==> src/rtl/vga_timing_pkg.sv <==
// rtl/vga_timing_pkg.sv - shared VGA timing constants and helpers
package vga_timing_pkg;

    localparam int H_VIS_DEF   = 640;
    localparam int H_FP_DEF    = 16;
    localparam int H_SW_DEF    = 96;
    localparam int H_BP_DEF    = 48;
    localparam int V_VIS_DEF   = 480;
    localparam int V_FP_DEF    = 10;
    localparam int V_SW_DEF    = 2;
    localparam int V_BP_DEF    = 33;
    localparam int CLK_DIV_DEF = 2;

    localparam int H_TOT = H_VIS_DEF + H_FP_DEF + H_SW_DEF + H_BP_DEF;
    localparam int V_TOT = V_VIS_DEF + V_FP_DEF + V_SW_DEF + V_BP_DEF;

    localparam int CNT_W = 10;
    localparam int DIV_W = 4;

    function automatic int axis_total(input int vis, input int fp, input int sw, input int bp);
        return vis + fp + sw + bp;
    endfunction

endpackage

==> src/rtl/vga_axis_counter.sv <==
// rtl/vga_axis_counter.sv - one timing axis: count, wrap, registered sync, next-state visibility
module vga_axis_counter
    import vga_timing_pkg::*;
#(
    parameter int VIS = H_VIS_DEF,
    parameter int FP  = H_FP_DEF,
    parameter int SW  = H_SW_DEF,
    parameter int BP  = H_BP_DEF
) (
    input  logic             clk,
    input  logic             rst_n,
    input  logic             step_i,
    output logic [CNT_W-1:0] cnt_o,
    output logic             wrap_o,
    output logic             sync_o,
    output logic             vis_nxt_o
);

    localparam logic [CNT_W-1:0] LAST     = CNT_W'(axis_total(VIS, FP, SW, BP) - 1);
    localparam logic [CNT_W-1:0] SYNC_BEG = CNT_W'(VIS + FP);
    localparam logic [CNT_W-1:0] SYNC_END = CNT_W'(VIS + FP + SW);
    localparam logic [CNT_W-1:0] VIS_END  = CNT_W'(VIS);

    logic [CNT_W-1:0] cnt_q, cnt_d;
    logic             sync_q, sync_d;

    // Sync and visibility are derived from the next count so they land on the same edge as it.
    always_comb begin
        wrap_o = step_i && (cnt_q == LAST);
        cnt_d  = cnt_q;
        if (step_i) begin
            cnt_d = (cnt_q == LAST) ? '0 : cnt_q + 1'b1;
        end
        sync_d    = !((cnt_d >= SYNC_BEG) && (cnt_d < SYNC_END));
        vis_nxt_o = (cnt_d < VIS_END);
    end

    always_ff @(posedge clk or negedge rst_n) begin
        if (!rst_n) begin
            cnt_q  <= '0;
            sync_q <= 1'b1;
        end else begin
            cnt_q  <= cnt_d;
            sync_q <= sync_d;
        end
    end

    assign cnt_o  = cnt_q;
    assign sync_o = sync_q;

endmodule

==> src/rtl/vga_sync_gen.sv <==
// rtl/vga_sync_gen.sv - VGA sync generator: pixel divider plus horizontal and vertical axes
module vga_sync_gen
    import vga_timing_pkg::*;
#(
    parameter int H_VIS   = H_VIS_DEF,
    parameter int H_FP    = H_FP_DEF,
    parameter int H_SW    = H_SW_DEF,
    parameter int H_BP    = H_BP_DEF,
    parameter int V_VIS   = V_VIS_DEF,
    parameter int V_FP    = V_FP_DEF,
    parameter int V_SW    = V_SW_DEF,
    parameter int V_BP    = V_BP_DEF,
    parameter int CLK_DIV = CLK_DIV_DEF
) (
    input  logic             clk,
    input  logic             rst_n,
    output logic             hsync,
    output logic             vsync,
    output logic [CNT_W-1:0] hc,
    output logic [CNT_W-1:0] vc,
    output logic             vidon,
    output logic             pix_tick,
    output logic             frame_start
);

    localparam logic [DIV_W-1:0] DIV_MAX = DIV_W'(CLK_DIV - 1);

    logic             run_q;
    logic [DIV_W-1:0] div_q, div_d;
    logic             vidon_q, frame_start_q;
    logic             h_wrap, v_wrap, h_vis_nxt, v_vis_nxt;

    // The divider holds at zero for the first edge after reset so the first tick lands CLK_DIV edges later.
    assign pix_tick = run_q && (div_q == DIV_MAX);

    always_comb begin
        div_d = '0;
        if (run_q && (div_q != DIV_MAX)) begin
            div_d = div_q + 1'b1;
        end
    end

    always_ff @(posedge clk or negedge rst_n) begin
        if (!rst_n) begin
            run_q         <= 1'b0;
            div_q         <= '0;
            vidon_q       <= 1'b0;
            frame_start_q <= 1'b0;
        end else begin
            run_q         <= 1'b1;
            div_q         <= div_d;
            vidon_q       <= h_vis_nxt && v_vis_nxt;
            frame_start_q <= h_wrap && v_wrap;
        end
    end

    vga_axis_counter #(
        .VIS(H_VIS), .FP(H_FP), .SW(H_SW), .BP(H_BP)
    ) u_h (
        .clk       (clk),
        .rst_n     (rst_n),
        .step_i    (pix_tick),
        .cnt_o     (hc),
        .wrap_o    (h_wrap),
        .sync_o    (hsync),
        .vis_nxt_o (h_vis_nxt)
    );

    vga_axis_counter #(
        .VIS(V_VIS), .FP(V_FP), .SW(V_SW), .BP(V_BP)
    ) u_v (
        .clk       (clk),
        .rst_n     (rst_n),
        .step_i    (h_wrap),
        .cnt_o     (vc),
        .wrap_o    (v_wrap),
        .sync_o    (vsync),
        .vis_nxt_o (v_vis_nxt)
    );

    assign vidon       = vidon_q;
    assign frame_start = frame_start_q;

endmodule
==> config.mk <==
export PLATFORM = ihp-sg13g2
export DESIGN_NAME = vga_sync_gen
export DESIGN_NICKNAME = d
export VERILOG_FILES = /design/src/rtl/vga_timing_pkg.sv /design/src/rtl/vga_axis_counter.sv /design/src/rtl/vga_sync_gen.sv
export SDC_FILE = /design/constraint.sdc
export NUM_CORES = 1
export LEC_CHECK = 0
export BUFFER_PORTS_ARGS = -buffer_cell sg13g2_buf_2
export CAP_MARGIN = 15
export CORE_MARGIN = 30
export CORE_UTILIZATION = 55
export DETAILED_ROUTE_END_ITERATION = 8
export GPL_TIMING_DRIVEN = 0
export PLACE_DENSITY = 0.89
export SLEW_MARGIN = 30
export SYNTH_ARGS = -nofsm -noshare
export SYNTH_HDL_FRONTEND = slang
export SYNTH_SLANG_ARGS = --single-unit
==> constraint.sdc <==
create_clock -name clk -period 2.05 [get_ports clk]
set_input_delay 0.41 -clock clk [delete_from_list [all_inputs] [get_ports clk]]
set_output_delay 0.41 -clock clk [all_outputs]
set_load 0.02 [all_outputs]
==> ihp-sg13g2_excerpts/config.mk <==
# Some lines of ihp-sg13g2/config.mk
# A value set with ?= is a default, which the design's own settings replace.
export DONT_USE_CELLS += \
sg13g2_lgcp_1 \
sg13g2_sighold \
sg13g2_slgcp_1 \
sg13g2_dfrbp_2
export MIN_ROUTING_LAYER    ?= Metal2
export MAX_ROUTING_LAYER    ?= Metal5
==> ihp-sg13g2_excerpts/tech.lef <==
# Some lines of ihp-sg13g2/lef/sg13g2_tech.lef
LAYER Metal2
  TYPE ROUTING ;
  DIRECTION VERTICAL ;
  PITCH 0.48 ;
  WIDTH 0.20 ;
END Metal2
LAYER Metal3
  TYPE ROUTING ;
  DIRECTION HORIZONTAL ;
  PITCH 0.42 ;
  WIDTH 0.20 ;
END Metal3
LAYER Metal4
  TYPE ROUTING ;
  DIRECTION VERTICAL ;
  PITCH 0.48 ;
  WIDTH 0.20 ;
END Metal4
LAYER Metal5
  TYPE ROUTING ;
  DIRECTION HORIZONTAL ;
  PITCH 0.42 ;
  WIDTH 0.20 ;
END Metal5
# Some lines of ihp-sg13g2/lef/sg13g2_stdcell.lef
SITE CoreSite
  CLASS CORE ;
  SIZE 0.48 BY 3.78 ;
END CoreSite
==> ihp-sg13g2_excerpts/setRC.tcl <==
# Some lines of ihp-sg13g2/setRC.tcl
# kohm/um and pF/um, for estimates until the routed wires are extracted.
set_layer_rc -layer Metal2 -resistance 2.53519E-03 -capacitance 1.69121E-04
set_layer_rc -layer Metal3 -resistance 1.54329E-03 -capacitance 1.82832E-04
set_layer_rc -layer Metal4 -resistance 6.31424E-04 -capacitance 1.66454E-04
set_layer_rc -layer Metal5 -resistance 6.84051E-04 -capacitance 8.57431E-05
set_wire_rc -signal -resistance 2.07259E-03 -capacitance 1.73072E-04
set_wire_rc -clock -resistance 2.48603E-03 -capacitance 1.44812E-04
==> ihp-sg13g2_excerpts/cells.lib <==
/* An excerpt, not the whole library; the values are those that the flow read. It holds, for a
   selection of cell families, the type with the most instances after synthesis of the first run. It
   also covers part of the worst setup path after layout of the first run. Delay tables are given
   for some arcs of that path. Of an arc's conditions, only those that set its delay on the path are
   kept. Other cells, attributes and tables are omitted. */
/* ihp-sg13g2/lib/sg13g2_stdcell_typ_1p20V_25C.lib */
library (sg13g2_stdcell_typ_1p20V_25C) {
  delay_model : table_lookup;
  capacitive_load_unit (1,pf);
  leakage_power_unit : "1pW";
  time_unit : "1ns";
  voltage_unit : "1V";
  nom_temperature : 25;
  nom_voltage : 1.2;
  operating_conditions (sg13g2_stdcell_typ_1p20V_25C) {
    process : 1;
    temperature : 25;
    voltage : 1.2;
  }
  lu_table_template (TIMING_DELAY_7x7ds1) {
    variable_1 : input_net_transition;
    variable_2 : total_output_net_capacitance;
  }
  cell (sg13g2_a221oi_1) {
    area : 14.5152;
    pin (Y) {
      direction : "output";
      function : "!((A1*A2)+(B1*B2)+C1)";
      max_capacitance : 0.3;
      timing () {
        related_pin : "A2";
        timing_sense : negative_unate;
        timing_type : combinational;
        when : "(A1 * B1 * !B2 * !C1)";
        cell_rise (TIMING_DELAY_7x7ds1) {
          index_1 ("0.0186, 0.0966, 0.174, 0.3294, 0.6408, 1.263, 2.5074");
          index_2 ("0.001, 0.0234, 0.039, 0.0648, 0.108, 0.18, 0.3");
          values ( \
            "0.118621, 0.318279, 0.455509, 0.682144, 1.06126, 1.69295, 2.74547", \
            "0.148888, 0.349803, 0.48724, 0.714417, 1.09371, 1.72585, 2.77782", \
            "0.16945, 0.373222, 0.510878, 0.738071, 1.11769, 1.74922, 2.80309", \
            "0.200227, 0.415539, 0.554807, 0.782205, 1.16219, 1.79458, 2.84683", \
            "0.241427, 0.486626, 0.633852, 0.867223, 1.24912, 1.88153, 2.93511", \
            "0.2868, 0.592015, 0.759565, 1.01333, 1.41199, 2.05194, 3.10514", \
            "0.339234, 0.742133, 0.949066, 1.24206, 1.68704, 2.36914, 3.44898" \
          );
        }
      }
    }
    pin (A1) {
      direction : "input";
      capacitance : 0.00296655;
    }
    pin (A2) {
      direction : "input";
      capacitance : 0.00300247;
    }
    pin (B1) {
      direction : "input";
      capacitance : 0.00292453;
    }
    pin (B2) {
      direction : "input";
      capacitance : 0.00302059;
    }
    pin (C1) {
      direction : "input";
      capacitance : 0.0028559;
    }
  }
  cell (sg13g2_and2_1) {
    area : 9.072;
    cell_leakage_power : 137.61;
    pin (X) {
      direction : "output";
      function : "(A*B)";
      max_capacitance : 0.3;
    }
    pin (A) {
      direction : "input";
      capacitance : 0.00254256;
    }
    pin (B) {
      direction : "input";
      capacitance : 0.00253612;
    }
  }
  cell (sg13g2_and4_1) {
    area : 14.5152;
    pin (X) {
      direction : "output";
      function : "(A*B*C*D)";
      max_capacitance : 0.3;
      timing () {
        related_pin : "D";
        timing_sense : positive_unate;
        timing_type : combinational;
        cell_rise (TIMING_DELAY_7x7ds1) {
          index_1 ("0.0186, 0.0966, 0.174, 0.3294, 0.6408, 1.263, 2.5074");
          index_2 ("0.001, 0.0234, 0.039, 0.0648, 0.108, 0.18, 0.3");
          values ( \
            "0.139669, 0.222515, 0.268042, 0.340424, 0.460277, 0.659686, 0.992166", \
            "0.167619, 0.250848, 0.296248, 0.368772, 0.488779, 0.688332, 1.02136", \
            "0.188147, 0.272422, 0.317811, 0.390374, 0.51056, 0.710065, 1.04319", \
            "0.219707, 0.306693, 0.352879, 0.425586, 0.545731, 0.74549, 1.07782", \
            "0.266848, 0.358678, 0.406037, 0.478739, 0.599117, 0.799065, 1.13135", \
            "0.328531, 0.433812, 0.482444, 0.556144, 0.67682, 0.876498, 1.209", \
            "0.406744, 0.535035, 0.590055, 0.667628, 0.790693, 0.991839, 1.32368" \
          );
        }
      }
    }
    pin (A) {
      direction : "input";
      capacitance : 0.00236977;
    }
    pin (B) {
      direction : "input";
      capacitance : 0.00249579;
    }
    pin (C) {
      direction : "input";
      capacitance : 0.00249119;
    }
    pin (D) {
      direction : "input";
      capacitance : 0.00249915;
    }
  }
  cell (sg13g2_dfrbpq_1) {
    area : 48.9888;
    cell_leakage_power : 510.516;
    pin (Q) {
      direction : "output";
      function : "IQ";
      max_capacitance : 0.3;
    }
    pin (CLK) {
      direction : "input";
      capacitance : 0.00276968;
    }
    pin (D) {
      direction : "input";
      capacitance : 0.00141962;
    }
    pin (RESET_B) {
      direction : "input";
      capacitance : 0.00508666;
    }
    ff (IQ,IQN) {
      clear : "RESET_B'";
      clocked_on : "CLK";
      next_state : "D";
    }
  }
  cell (sg13g2_nand3_1) {
    area : 9.072;
    cell_leakage_power : 87.1848;
    pin (Y) {
      direction : "output";
      function : "!(A*B*C)";
      max_capacitance : 0.3;
    }
    pin (A) {
      direction : "input";
      capacitance : 0.00287977;
    }
    pin (B) {
      direction : "input";
      capacitance : 0.00300949;
    }
    pin (C) {
      direction : "input";
      capacitance : 0.00297917;
    }
  }
  cell (sg13g2_nor2_1) {
    area : 7.2576;
    cell_leakage_power : 82.9235;
    pin (Y) {
      direction : "output";
      function : "!(A+B)";
      max_capacitance : 0.3;
    }
    pin (A) {
      direction : "input";
      capacitance : 0.00304068;
    }
    pin (B) {
      direction : "input";
      capacitance : 0.00291906;
    }
  }
  cell (sg13g2_xnor2_1) {
    area : 14.5152;
    cell_leakage_power : 194.767;
    pin (Y) {
      direction : "output";
      function : "!(A^B)";
      max_capacitance : 0.3;
    }
    pin (A) {
      direction : "input";
      capacitance : 0.00562179;
    }
    pin (B) {
      direction : "input";
      capacitance : 0.00508831;
    }
  }
}
# After elaboration in Yosys (flattened, before gate mapping)

Index checks and enable logic that the tools add are counted.

Flip-flop bits (word level): 29

$add $sub $neg: 3
Order comparisons: 6
Eq/ne operators: 4
Muxes and demuxes: 5
Reduce and logical (&&, ||, !) cells: 10

Operators by type and width:

| cell                                                 | count |
|---|---|
| two-way mux 10 bit                                   | 4 |
| adder 10 x 1 -> 10 bit, second input constant        | 2 |
| == test 10 bit, second input constant                | 2 |
| < comparator 10 bit, second input constant           | 2 |
| < comparator 10 x 9 -> 1 bit, second input constant  | 2 |
| >= comparator 10 bit, second input constant          | 1 |
| >= comparator 10 x 9 -> 1 bit, second input constant | 1 |
| logical AND 1 bit                                    | 8 |
| adder 4 x 1 -> 4 bit, second input constant          | 1 |
| == test 4 x 1 -> 1 bit, second input constant        | 1 |
| two-way mux 4 bit                                    | 1 |
| != test 4 x 1 -> 1 bit, second input constant        | 1 |
| zero test 1 bit                                      | 2 |

# Depth between registers and ports, before layout

Gate-level depths: netlist of the first run.

Depth in word-level cells: 7
Depth in mapped cells: 7

# Modules after synthesis

From an unflattened synthesis of the first run, not the netlist that was laid out.

Cells, all modules: 143
Area, all modules: 2565.6 um^2

By module, submodules not included:

| module                  | times used | cells an instance | area each (um^2) | sequential area each (um^2) |
|---|---|---|---|---|
| vga_axis_counter at u_h | 1          | 64                | 1079.6           | 538.9 |
| vga_axis_counter at u_v | 1          | 55                | 981.6            | 538.9 |
| vga_sync_gen            | 1          | 24                | 504.4            | 342.9 |

# Worst setup path before layout of the first run

Ideal clock, no wire load.

Kind: register to register
Start point: register u_h.cnt_q[0] (netlist: u_h.cnt_o[0])
End point: register vidon_q (netlist: vidon)
Arrival: 1.168 ns
Data required time: 1.912 ns
Slack: 0.744 ns
Cell stages (with the launch flop): 8
Path buffers: 1
Cell sequence: dfrbpq_1 and4_2 and4_1 buf_8 and4_1 xnor2_1 inv_2 a221oi_1

Longest elaborated chain between the ends: 5
Elaborated cells between the ends (all ways): 9

RTL lines:

| item                         | RTL line               | text |
|---|---|---|
| start, declared              | vga_axis_counter.sv:24 | `logic [CNT_W-1:0] cnt_q, cnt_d;` |
| start signal, assigned       | vga_axis_counter.sv:43 | `cnt_q <= cnt_d;` |
| == test 10 bit               | vga_axis_counter.sv:29 | `wrap_o = step_i && (cnt_q == LAST);` |
| logical AND 1 bit            | vga_axis_counter.sv:29 |  |
| two-way mux 10 bit           | vga_axis_counter.sv:31 | `if (step_i) begin` |
| named net u_v.cnt_d[5]       | vga_axis_counter.sv:24 |  |
| < comparator 10 x 9 -> 1 bit | vga_axis_counter.sv:35 | `vis_nxt_o = (cnt_d < VIS_END);` |
| logical AND 1 bit            | vga_sync_gen.sv:52     | `vidon_q <= h_vis_nxt && v_vis_nxt;` |
| end signal, assigned         | vga_sync_gen.sv:52     |  |
| end, declared                | vga_sync_gen.sv:30     | `logic vidon_q, frame_start_q;` |

The timed path passes the listed nets, and every way through them passes these cells.

# Worst setup path after layout of the first run

Start point: register u_h.cnt_q[4] (netlist: u_h.cnt_o[4])
End point: register vidon_q (netlist: vidon)

Same word-level chain as after synthesis.

# Use of the excerpt's cells after synthesis of the first run

Cells by type:

| cell type        | count | area of all instances (um^2) |
|---|---|---|
| dfrbpq_1         | 29    | 1420.7 |
| xnor2_1          | 12    | 174.2 |
| nand3_1          | 9     | 81.6 |
| and2_1           | 8     | 72.6 |
| nor2_1           | 8     | 58.1 |
| and4_1           | 5     | 72.6 |
| a221oi_1         | 2     | 29.0 |
| other types (24) | 71    | 720.3 |
| all cells        | 144   | 2629.1 |

# Worst setup path after layout of the first run, arc by arc

Extracted parasitics: loads include the wires, and delays are computed at the effective capacitance, not at the whole load.

Kind: register to register
Launch clock arrival: 0.2362 ns

Arcs:

| cell type | arc      | edge in and out | wire delay to the input (ns) | input transition (ns) | load capacitance (pF) | arc delay (ns) |
|---|---|---|---|---|---|---|
| dfrbpq_1  | CLK -> Q | rise -> rise    | 0.0000                       | 0.0513                | 0.0096                | 0.1971 |
| buf_1     | A -> X   | rise -> rise    | 0.0000                       | 0.0484                | 0.0366                | 0.1646 |
| and2_1    | B -> X   | rise -> rise    | 0.0003                       | 0.1546                | 0.0086                | 0.1414 |
| and4_1    | D -> X   | rise -> rise    | 0.0001                       | 0.0489                | 0.0101                | 0.1842 |
| buf_8     | A -> X   | rise -> rise    | 0.0001                       | 0.0653                | 0.0114                | 0.0826 |
| buf_1     | A -> X   | rise -> rise    | 0.0000                       | 0.0215                | 0.0379                | 0.1566 |
| and4_1    | D -> X   | rise -> rise    | 0.0005                       | 0.1597                | 0.0062                | 0.2037 |
| xnor2_1   | B -> Y   | rise -> rise    | 0.0000                       | 0.0502                | 0.0103                | 0.1149 |
| inv_2     | A -> Y   | rise -> fall    | 0.0000                       | 0.1147                | 0.0077                | 0.0493 |
| a221oi_1  | A2 -> Y  | fall -> rise    | 0.0000                       | 0.0329                | 0.0038                | 0.1493 |

Arrival: 1.6810 ns
Data required time: 2.1393 ns
Slack: 0.4584 ns

==> results.md, run 1 <==
- Fin. Hold Viols: 0
- Global-route wire length before repair: between 7 and 8 mm
- Syn Nets: 146
- Clock Path Buffers: 2
- Setup Fix Bufs, Post-CTS: 0
- Worst-margin pin slew: 0.2684 ns
- Min Hold Slack: 0.2949 ns
- Nets: 192
- Syn Inst Count: ~140
- Worst skew pair latency: roughly 0.24 ns
- Site Rows: 18
- Clock transition at path regs: 0.05 ns
- Number of detailed-route iterations in the first pass: 4
- LEAKAGE: 118.7 nW
- Power per cell area: 391.2 nW/um^2
- Switching Share: a little under a fifth
- Post-route setup slack: roughly 0.46 ns
- Die X: 129.1 um
- Final WL: just over 5 mm
- Routed len/inst: 27.07 um
- Sequential fraction of the synthesis area: 54.04%
- Final std cells w/o fill: 191
- Vias/cell: between 6 and 7
- Pin count of the biggest net entering global routing: 9
- RSZ-0062 raised after global routing: false
- Max Cap Viol: 0
- Vias: 1225
- I/O Buffers: 26
- Tap Count: 0
- Synthesis-to-layout area growth: 15.18%
- Slowest CP cell: dfrbpq_1
- Metal3 WL: between 2 and 2.5 mm
- Clk root buf: buf_2
- N_diodes: 0
- CTS tree: built
- Clk pwr share: 18.3%
- Core area: 4670 um^2
- Worst Setup Slack post-DPL: 0.5009 ns
- IO Pins: 27
- WP data arrival: 1.68 ns
- Post-synthesis register bit count: 29
- DPL Wire Length: between 3 and 4 mm
- Synth Flop Type: dfrbpq_1
- Slew headroom: 89.29%
- Iter 0 DRT Violations: a little over 70
- Maximum VDD drop: approximately 3.3 mV
- GR Overflow Total: 0
- Critical path class: register to register
- Max FO, Critical Path: 8
- Status: finished clean
- Crit path largest cell delay: about 0.20 ns
- Hold WC Path Type: register to register
- Switching power of the nets: around 0.22 mW
- Max-fanout violation count: 0
- Die H: 129.1 um
- Synth cell types: 31
- Critical-path cell list: buf_1 > and2_1 > and4_1 > buf_8 > buf_1 > and4_1 > xnor2_1 > inv_2 > a221oi_1
- Final worst path period share: 77.64%
- Max Fclk: 628.3 MHz
- Post-Syn Area per Cell: 18.26 um^2
- Initial antenna violation count: 0
- Post-synthesis instance area: 2629 um^2
- Setup Total Neg Slack: 0 ns
- GRT Util Overall: about 4.5%
- Final GP Congestion: 0.5220
- # setup viols final: 0
- H-tree depth: 3
- Vias in the first global route: approximately 1200
- Final Util: approximately two thirds
- Hold-fix buffers at CTS: 0
- Post-CTS sizing: 0
- Power Total: 1.185 mW
- Yosys warns: 1
- Sink Count: 29
- CP Launch Type: register
- Final Slew Violations: 0
- Seq pwr share: 71.9%
- CP endpoint kind: register
- Routed length on Metal2: 2.663 mm
- Total CTS buffers: 9
- Die area: approximately 17000 um^2
- Minimum clock period: 1.592 ns
- Cell area after layout: between 3000 and 4000 um^2
- Detail Route Antenna Nets: 0
- Dpl cells: 179
- Crit-path leading delay family: simple AND/OR/NAND/NOR gates
- Cell Int Power: 0.9598 mW
- Fin Clk Skew: approximately 0.0072 ns
- Share of cells above drive strength 1: a little over a fifth
- Combinational power share: under 10%
- Initial Util: 56.29%
- Remaining DRCs: 0
- Buf+Inv Stages, Crit Path: 4
- DP Area: 2930 um^2
- CP required: 2.14 ns
- Routed length on Metal4: 331 um
[worst paths after layout]
check / cells after the start / slack (ns) / endpoint / from
min: 1 / 0.29 / u_h.cnt_o[4] / u_h.cnt_o[4]
max in group asynchronous: 4 / 1.04 / u_v.cnt_o[2] / rst_n
max reg2reg: 9 / 0.46 / vidon / u_h.cnt_o[4]
min in group asynchronous: 2 / 0.47 / vidon / rst_n
max: 9 / 0.46 / vidon / u_h.cnt_o[4]
min reg2reg: 1 / 0.29 / u_h.cnt_o[4] / u_h.cnt_o[4]
[area by class of cell]
type                    count  area [um^2]
tie cells                   1        7.258
clock inverters             3        16.33
repair buffers             35        301.2
clock buffers               9        81.65
flip-flops and latches     29         1421
multi-input cells         106         1138
inverters                   7        39.92
plain buffers               1        23.59
fillers                   231         1642
[synthesized netlist by cell type, types with 3 or more instances]
master	instances	area [um^2]
nor3_1	5	45.36
nor2b_1	7	63.50
nand2_1	8	58.06
nor2_1	8	58.06
nand4_1	4	43.55
dfrbpq_1	29	1421
nand3_1	9	81.65
and2_1	8	72.58
a21oi_1	6	54.43
inv_1	6	32.66
xor2_1	3	43.55
and3_1	3	38.10
xnor2_1	12	174.2
nand2b_1	3	27.22
and4_1	5	72.58
nor4_1	4	43.55
o21ai_1	6	54.43
[power groups by stage]
stage | combinational, mW | clock, mW | sequential [mW]
floorplan | 0.0350 | 0 | 0.883
global route | 0.128 | 0.241 | 0.857
global placement | 0.108 | 0 | 0.863
detailed placement | 0.121 | 0 | 0.863
finish | 0.117 | 0.216 | 0.852
CTS | 0.121 | 0.220 | 0.852
[registers in the layout, indices dropped and copies added (netlist names)]
register	cells
div_q	4
u_v.cnt_o	10
u_h.sync_o	1
frame_start	1
run_q	1
vidon	1
u_v.sync_o	1
u_h.cnt_o	10
[placed cells by master, fill, tap and decap left out]
cell type,count
a21oi_1,6
a21o_1,2
and4_1,5
nor4_1,4
and3_1,3
nand3_1,9
nor3_2,1
and2_1,8
nand3b_1,2
buf_1,9
nor2b_2,1
nor3_1,5
nor2_2,1
xnor2_1,12
buf_8,1
buf_2,35
dfrbpq_1,29
tiehi,1
nor2b_1,7
inv_2,1
mux2_1,1
and4_2,2
nor2_1,8
o21ai_1,6
inv_1,9
or3_1,1
a221oi_1,2
nand2b_1,3
nand2_1,8
or4_1,1
xor2_1,3
or2_1,1
nand4_1,4
[cells by family after synthesis]
logic type             share of synthesized area, %
other                                        0.2761
AO/OA/AOI/OAI                                 6.211
multiplexers                                 0.6901
AND/OR/NAND/NOR                               28.09
buffers and inverters                         2.415
flip-flops                                    54.04
XOR/XNOR                                      8.282
[layer usage]
| metal | part of all wire [%] | vias up | global-route usage (%) |
|---|---|---|---|
| Metal5 | 0.15 | - | 0 |
| Metal4 | 6.4 | 3 | 0.2288 |
| Metal3 | 42 | 61 | 6.328 |
| Metal2 | 52 | 543 | 12.04 |
| Metal1 | - | 618 | - |
Note: power is estimated with default switching activity, not from simulation.
==> run 2, diff against run 1 <==
==> constraint.sdc (replaced) <==
create_clock -name clk -period 1.59 [get_ports clk]
set_input_delay 0.318 -clock clk [delete_from_list [all_inputs] [get_ports clk]]
set_output_delay 0.318 -clock clk [all_outputs]
set_load 0.02 [all_outputs]
==> results.md, run 2 (synthesized netlist as in run 1, its figures left out) <==
- Status: finished clean
- DPL Wire Length: 3.997 mm (unchanged)
- Hold_sp: u_h.cnt_o[4]
- WP data arrival: 1.58 ns (-0.10 ns)
- Max FO, Critical Path: 8 (unchanged)
- Clk root buf: buf_2
- Vias in the first global route: 1190 (unchanged)
- Site Rows: 18 (unchanged)
- Worst skew pair latency: 0.24 ns (about the same)
- Power per cell area: 504.2 nW/um^2 (+29%)
- Initial antenna violation count: 0 (unchanged)
- Number of detailed-route iterations in the first pass: 4 (unchanged)
- H-tree depth: 3 (unchanged)
- CP Launch Type: register
- N_diodes: 0 (unchanged)
- Dpl cells: 179 (unchanged)
- LEAKAGE: 118.9 nW (+0.15%)
- Final worst path period share: 93.60% (+16 points)
- Pin count of the biggest net entering global routing: 9 (unchanged)
- Setup Total Neg Slack: 0 ns (unchanged)
- Nets: 192 (unchanged)
- Final Slew Violations: 0 (unchanged)
- Setup Fix Bufs, Post-CTS: 0 (unchanged)
- Post-CTS sizing: 0 (unchanged)
- Maximum VDD drop: 4.243 mV (+29%)
- Post-route setup slack: 0.1018 ns (-0.3566 ns)
- Clock transition at path regs: 0.05 ns (about the same)
- Max Fclk: 671.9 MHz (+6.9%)
- # setup viols final: 0 (unchanged)
- Detail Route Antenna Nets: 0 (unchanged)
- RSZ-0062 raised after global routing: false
- Remaining DRCs: 0 (unchanged)
- I/O Buffers: 26 (unchanged)
- Die X: 129.1 um (unchanged)
- Hold path depth: 1 (unchanged)
- Slew headroom: 89.16% (-0.13 points)
- Most common cell after layout, fill and taps aside: buf_2
- CP endpoint kind: register
- GRT Util Overall: 4.469% (unchanged)
- Final GP Congestion: 0.5220 (unchanged)
- Die H: 129.1 um (unchanged)
- Global-route wire length before repair: 7.804 mm (unchanged)
- Most frequent cells in the layout: buf_2 (37), dfrbpq_1 (29), xnor2_1 (12), nand3_1 (9), inv_1 (9)
- Critical path class: register to register
- Iter 0 DRT Violations: 69 (-4.2%)
- Total CTS buffers: 9 (unchanged)
- Hold-fix buffers at CTS: 0 (unchanged)
- Synthesis-to-layout area growth: 15.32%
- Max-fanout violation count: 0 (unchanged)
- Vias/cell: 6.335 (-1.2%)
- Reg2reg path depth: 8 (-1)
- Worst-margin pin slew: 0.2718 ns (+0.003326 ns)
- Minimum clock period: 1.488 ns (-0.1034 ns)
- Max Cap Viol: 0 (unchanged)
- Final WL: 5.169 mm (about the same)
- Initial Util: 56.29% (unchanged)
- Routed len/inst: 27.06 um (about the same)
- Share of cells above drive strength 1: 23.04% (+1.0 points)
- CTS tree: built
- Die area: 16680 um^2 (unchanged)
- Fin Clk Skew: 0.007339 ns (+0.00008983 ns)
- Fin. Hold Viols: 0 (unchanged)
- Clock Path Buffers: 2 (unchanged)
- CP required: 1.68 ns (-0.46 ns)
- Core area: 4670 um^2 (unchanged)
- Final std cells w/o fill: 191 (unchanged)
- IO Pins: 27 (unchanged)
- Vias: 1210 (-1.2%)
- Reg2reg start: u_h.cnt_o[0]
- Worst Setup Slack post-DPL: 0.04092 ns (-0.4600 ns)
- GR Overflow Total: 0 (unchanged)
- Crit. Startpoint: u_h.cnt_o[0]
- Tap Count: 0 (unchanged)
- Sink Count: 29 (unchanged)
- Hold WC Path Type: register to register
## run 2: changes by cell type in the layout (fill, tap and decap cells not counted)
| cell | change |
|---|---|
| buf_2 | +2 |
| buf_1 | -2 |
## run 2: final timing paths
check,endpoint,slack (ns)
setup / recovery,vidon,0.10
hold / removal,u_h.cnt_o[4],0.30
setup reg to reg,vidon,0.10
hold reg to reg,u_h.cnt_o[4],0.30
max in group asynchronous,u_v.cnt_o[2],0.67
min in group asynchronous,vidon,0.37
## run 2: metrics by stage
step / hold slack [ns] / utilization, % / cell area, um^2 / power (mW)
after floorplan: 0.2608 / - / 2629 / 1.184
after global placement: 0.2737 / 61.34 / 2865 / 1.251
after detailed placement: 0.2756 / 62.74 / 2930 / 1.268
after CTS: 0.2918 / 64.84 / 3028 / 1.538
after global routing: 0.3165 / 64.92 / 3032 / 1.581
final: 0.2962 / 64.92 / 3032 / 1.529
## run 2: final cells by class
class,count,area [um^2]
fillers,229,1638
flip-flops and latches,29,1421
multi-input cells,106,1138
repair buffers,35,304.8
clock buffers,9,81.65
inverters,7,39.92
plain buffers,1,23.59
clock inverters,3,16.33
tie cells,1,7.258
## run 2: where the power goes
| group | switching [mW] | internal, mW |
|---|---|---|
| clock | 0.163 | 0.116 |
| sequential | 0.0406 | 1.06 |
| combinational | 0.0864 | 0.0655 |
## run 2: routing by layer
metal | vias to the layer above | wire, um | global-route usage (%)
Metal1 | 617 | - | -
Metal2 | 552 | 2758 | 12.04
Metal3 | 41 | 2169 | 6.328
Metal4 | 0 | 240 | 0.2288
Metal5 | - | 0 | 0
## run 2: worst max-delay path, cell delays in order (launching register included)
cell	delay [ns]
dfrbpq_1	0.24
and4_2	0.23
and4_1	0.19
buf_8	0.08
buf_2	0.11
and4_1	0.18
xnor2_1	0.11
inv_2	0.05
a221oi_1	0.15
==> run 3, diff against run 2 <==
--- a/config.mk
+++ b/config.mk
@@ -11,7 +11,7 @@
 export CORE_UTILIZATION = 55
 export DETAILED_ROUTE_END_ITERATION = 8
 export GPL_TIMING_DRIVEN = 0
-export PLACE_DENSITY = 0.89
+export PLACE_DENSITY = 0.83
 export SLEW_MARGIN = 30
 export SYNTH_ARGS = -nofsm -noshare
 export SYNTH_HDL_FRONTEND = slang
==> results.md, run 3 (synthesized netlist as in run 1, its figures left out) <==
- Status: finished clean
- Remaining DRCs: 0 (unchanged)
- Clock transition at path regs: 0.05 ns (about the same)
- Critical path class: register to register
- Initial antenna violation count: 0 (unchanged)
- Worst skew pair latency: 0.24 ns (about the same)
- CTS tree: built
- Slowest CP cell: dfrbpq_1
- Max-fanout violation count: 0 (unchanged)
- H-tree depth: 3 (unchanged)
- Routed len/inst: 25.56 um (-5.6%)
- Initial Util: 56.29% (unchanged)
- CP required: 1.69 ns (about the same)
- Final worst path period share: 90.73% (-2.9 points)
- R2r setup slk: 0.15 ns (+0.05 ns)
- Buf+Inv Stages, Crit Path: 3 (unchanged)
- Crit path top cell by count: and4_1
- Final GP Congestion: 0.5133 (-1.7%)
- IO Pins: 27 (unchanged)
- Nets: 191 (-0.52%)
- Number of detailed-route iterations in the first pass: 4 (unchanged)
- Vias: 1206 (-0.33%)
- LEAKAGE: 115.2 nW (-3.1%)
- Clock Path Buffers: 2 (unchanged)
- Final Slew Violations: 0 (unchanged)
- Final Util: 64.76% (-0.16 points)
- Setup Total Neg Slack: 0 ns (unchanged)
- Fin Clk Skew: 0.006520 ns (-0.0008197 ns)
- Slew headroom: 88.52% (-0.64 points)
- CP Launch Type: register
- Most common cell after layout, fill and taps aside: buf_2
- Power per cell area: 504.3 nW/um^2 (about the same)
- Tap Count: 0 (unchanged)
- Sink Count: 29 (unchanged)
- Final WL: 4.856 mm (-6.1%)
- Die area: 16680 um^2 (unchanged)
- Hold WC Path Type: register to register
- Crit-path leading delay family: simple AND/OR/NAND/NOR gates
- Die X: 129.1 um (unchanged)
- RSZ-0062 raised after global routing: false
- Max Fclk: 693.2 MHz (+3.2%)
- Pin count of the biggest net entering global routing: 9 (unchanged)
- Detail Route Antenna Nets: 0 (unchanged)
- GR Overflow Total: 0 (unchanged)
- Vias/cell: 6.347 (+0.19%)
- Max Cap Viol: 0 (unchanged)
- Maximum VDD drop: 5.147 mV (+21%)
- Worst-margin pin slew: 0.2879 ns (+0.01608 ns)
- I/O Buffers: 26 (unchanged)
- Cell area after layout: 3025 um^2 (-0.24%)
- Synthesis-to-layout area growth: 15.04%
- Crit path largest cell delay: 0.23 ns (about the same)
- N_diodes: 0 (unchanged)
- DP Area: 2923 um^2 (-0.25%)
- Clk root buf: buf_2
- Global-route wire length before repair: 7.351 mm (-5.8%)
- Die H: 129.1 um (unchanged)
- Max FO, Critical Path: 8 (unchanged)
- Fin. Hold Viols: 0 (unchanged)
- Core area: 4670 um^2 (unchanged)
- CP endpoint kind: register
- Iter 0 DRT Violations: 47 (-32%)
- DPL Wire Length: 3.838 mm (-4.0%)
- Total CTS buffers: 9 (unchanged)
- # setup viols final: 0 (unchanged)
- Site Rows: 18 (unchanged)
- Most frequent cells in the layout: buf_2 (37), dfrbpq_1 (29), xnor2_1 (12), nand3_1 (9), inv_1 (9)
- Share of cells above drive strength 1: 23.16% (+0.12 points)
- WP data arrival: 1.54 ns (-0.04 ns)
- Critical-path cell list: and4_2 > and4_1 > buf_8 > buf_2 > and4_1 > xnor2_1 > inv_2 > a221oi_1
- GRT Util Overall: 4.183% (-0.29 points)
- Vias in the first global route: 1146 (-3.7%)
- Minimum clock period: 1.443 ns (-0.04568 ns)
[run 3: worst register-to-register path, stage by stage, from the launching register on]
cell	delay (ns)
dfrbpq_1	0.23
and4_2	0.22
and4_1	0.18
buf_8	0.08
buf_2	0.12
and4_1	0.18
xnor2_1	0.11
inv_2	0.05
a221oi_1	0.13
[run 3: metrics by stage]
stage               cells  setup slack [ns]  total power [mW]  hold slack, ns
floorplan             144            0.2837             1.184          0.2608
global placement      170            0.3012             1.251          0.2760
detailed placement    178           0.06991             1.265          0.2738
finish                190            0.1475             1.525          0.2908
CTS                   190           0.04860             1.537          0.2905
global route          190           0.02337             1.578          0.3081
[run 3: metal layers]
metal   GRT usage, %  wire (um)
Metal2         11.50       2694
Metal3         5.912       1971
Metal4             0        190
Metal5             0          0
[run 3: cell type report]
class / count / area [um^2]
multi-input cells: 106 / 1138
fillers: 250 / 1646
tie cells: 1 / 7.258
clock inverters: 3 / 16.33
inverters: 7 / 39.92
plain buffers: 1 / 23.59
flip-flops and latches: 29 / 1421
repair buffers: 34 / 297.6
clock buffers: 9 / 81.65
[run 3: worst paths after layout]
kind,depth (start not counted),endpoint,start
max in group asynchronous,3,u_h.cnt_o[6],rst_n
hold reg to reg,1,u_h.cnt_o[4],u_h.cnt_o[4]
hold / removal,1,u_h.cnt_o[4],u_h.cnt_o[4]
setup / recovery,8,vidon,u_h.cnt_o[1]
setup reg to reg,8,vidon,u_h.cnt_o[1]
min in group asynchronous,2,u_v.cnt_o[2],rst_n
[run 3: repair_timing]
item	CTS	global route
setup endpoints to repair	0	2
hold buffers	0	0
gates resized for setup	0	2
setup buffers	0	0
[run 3: power breakdown]
part           internal [mW]  switching (mW)
logic                 0.0652          0.0866
registers               1.06          0.0394
clock network          0.116           0.161
total                   1.24           0.287
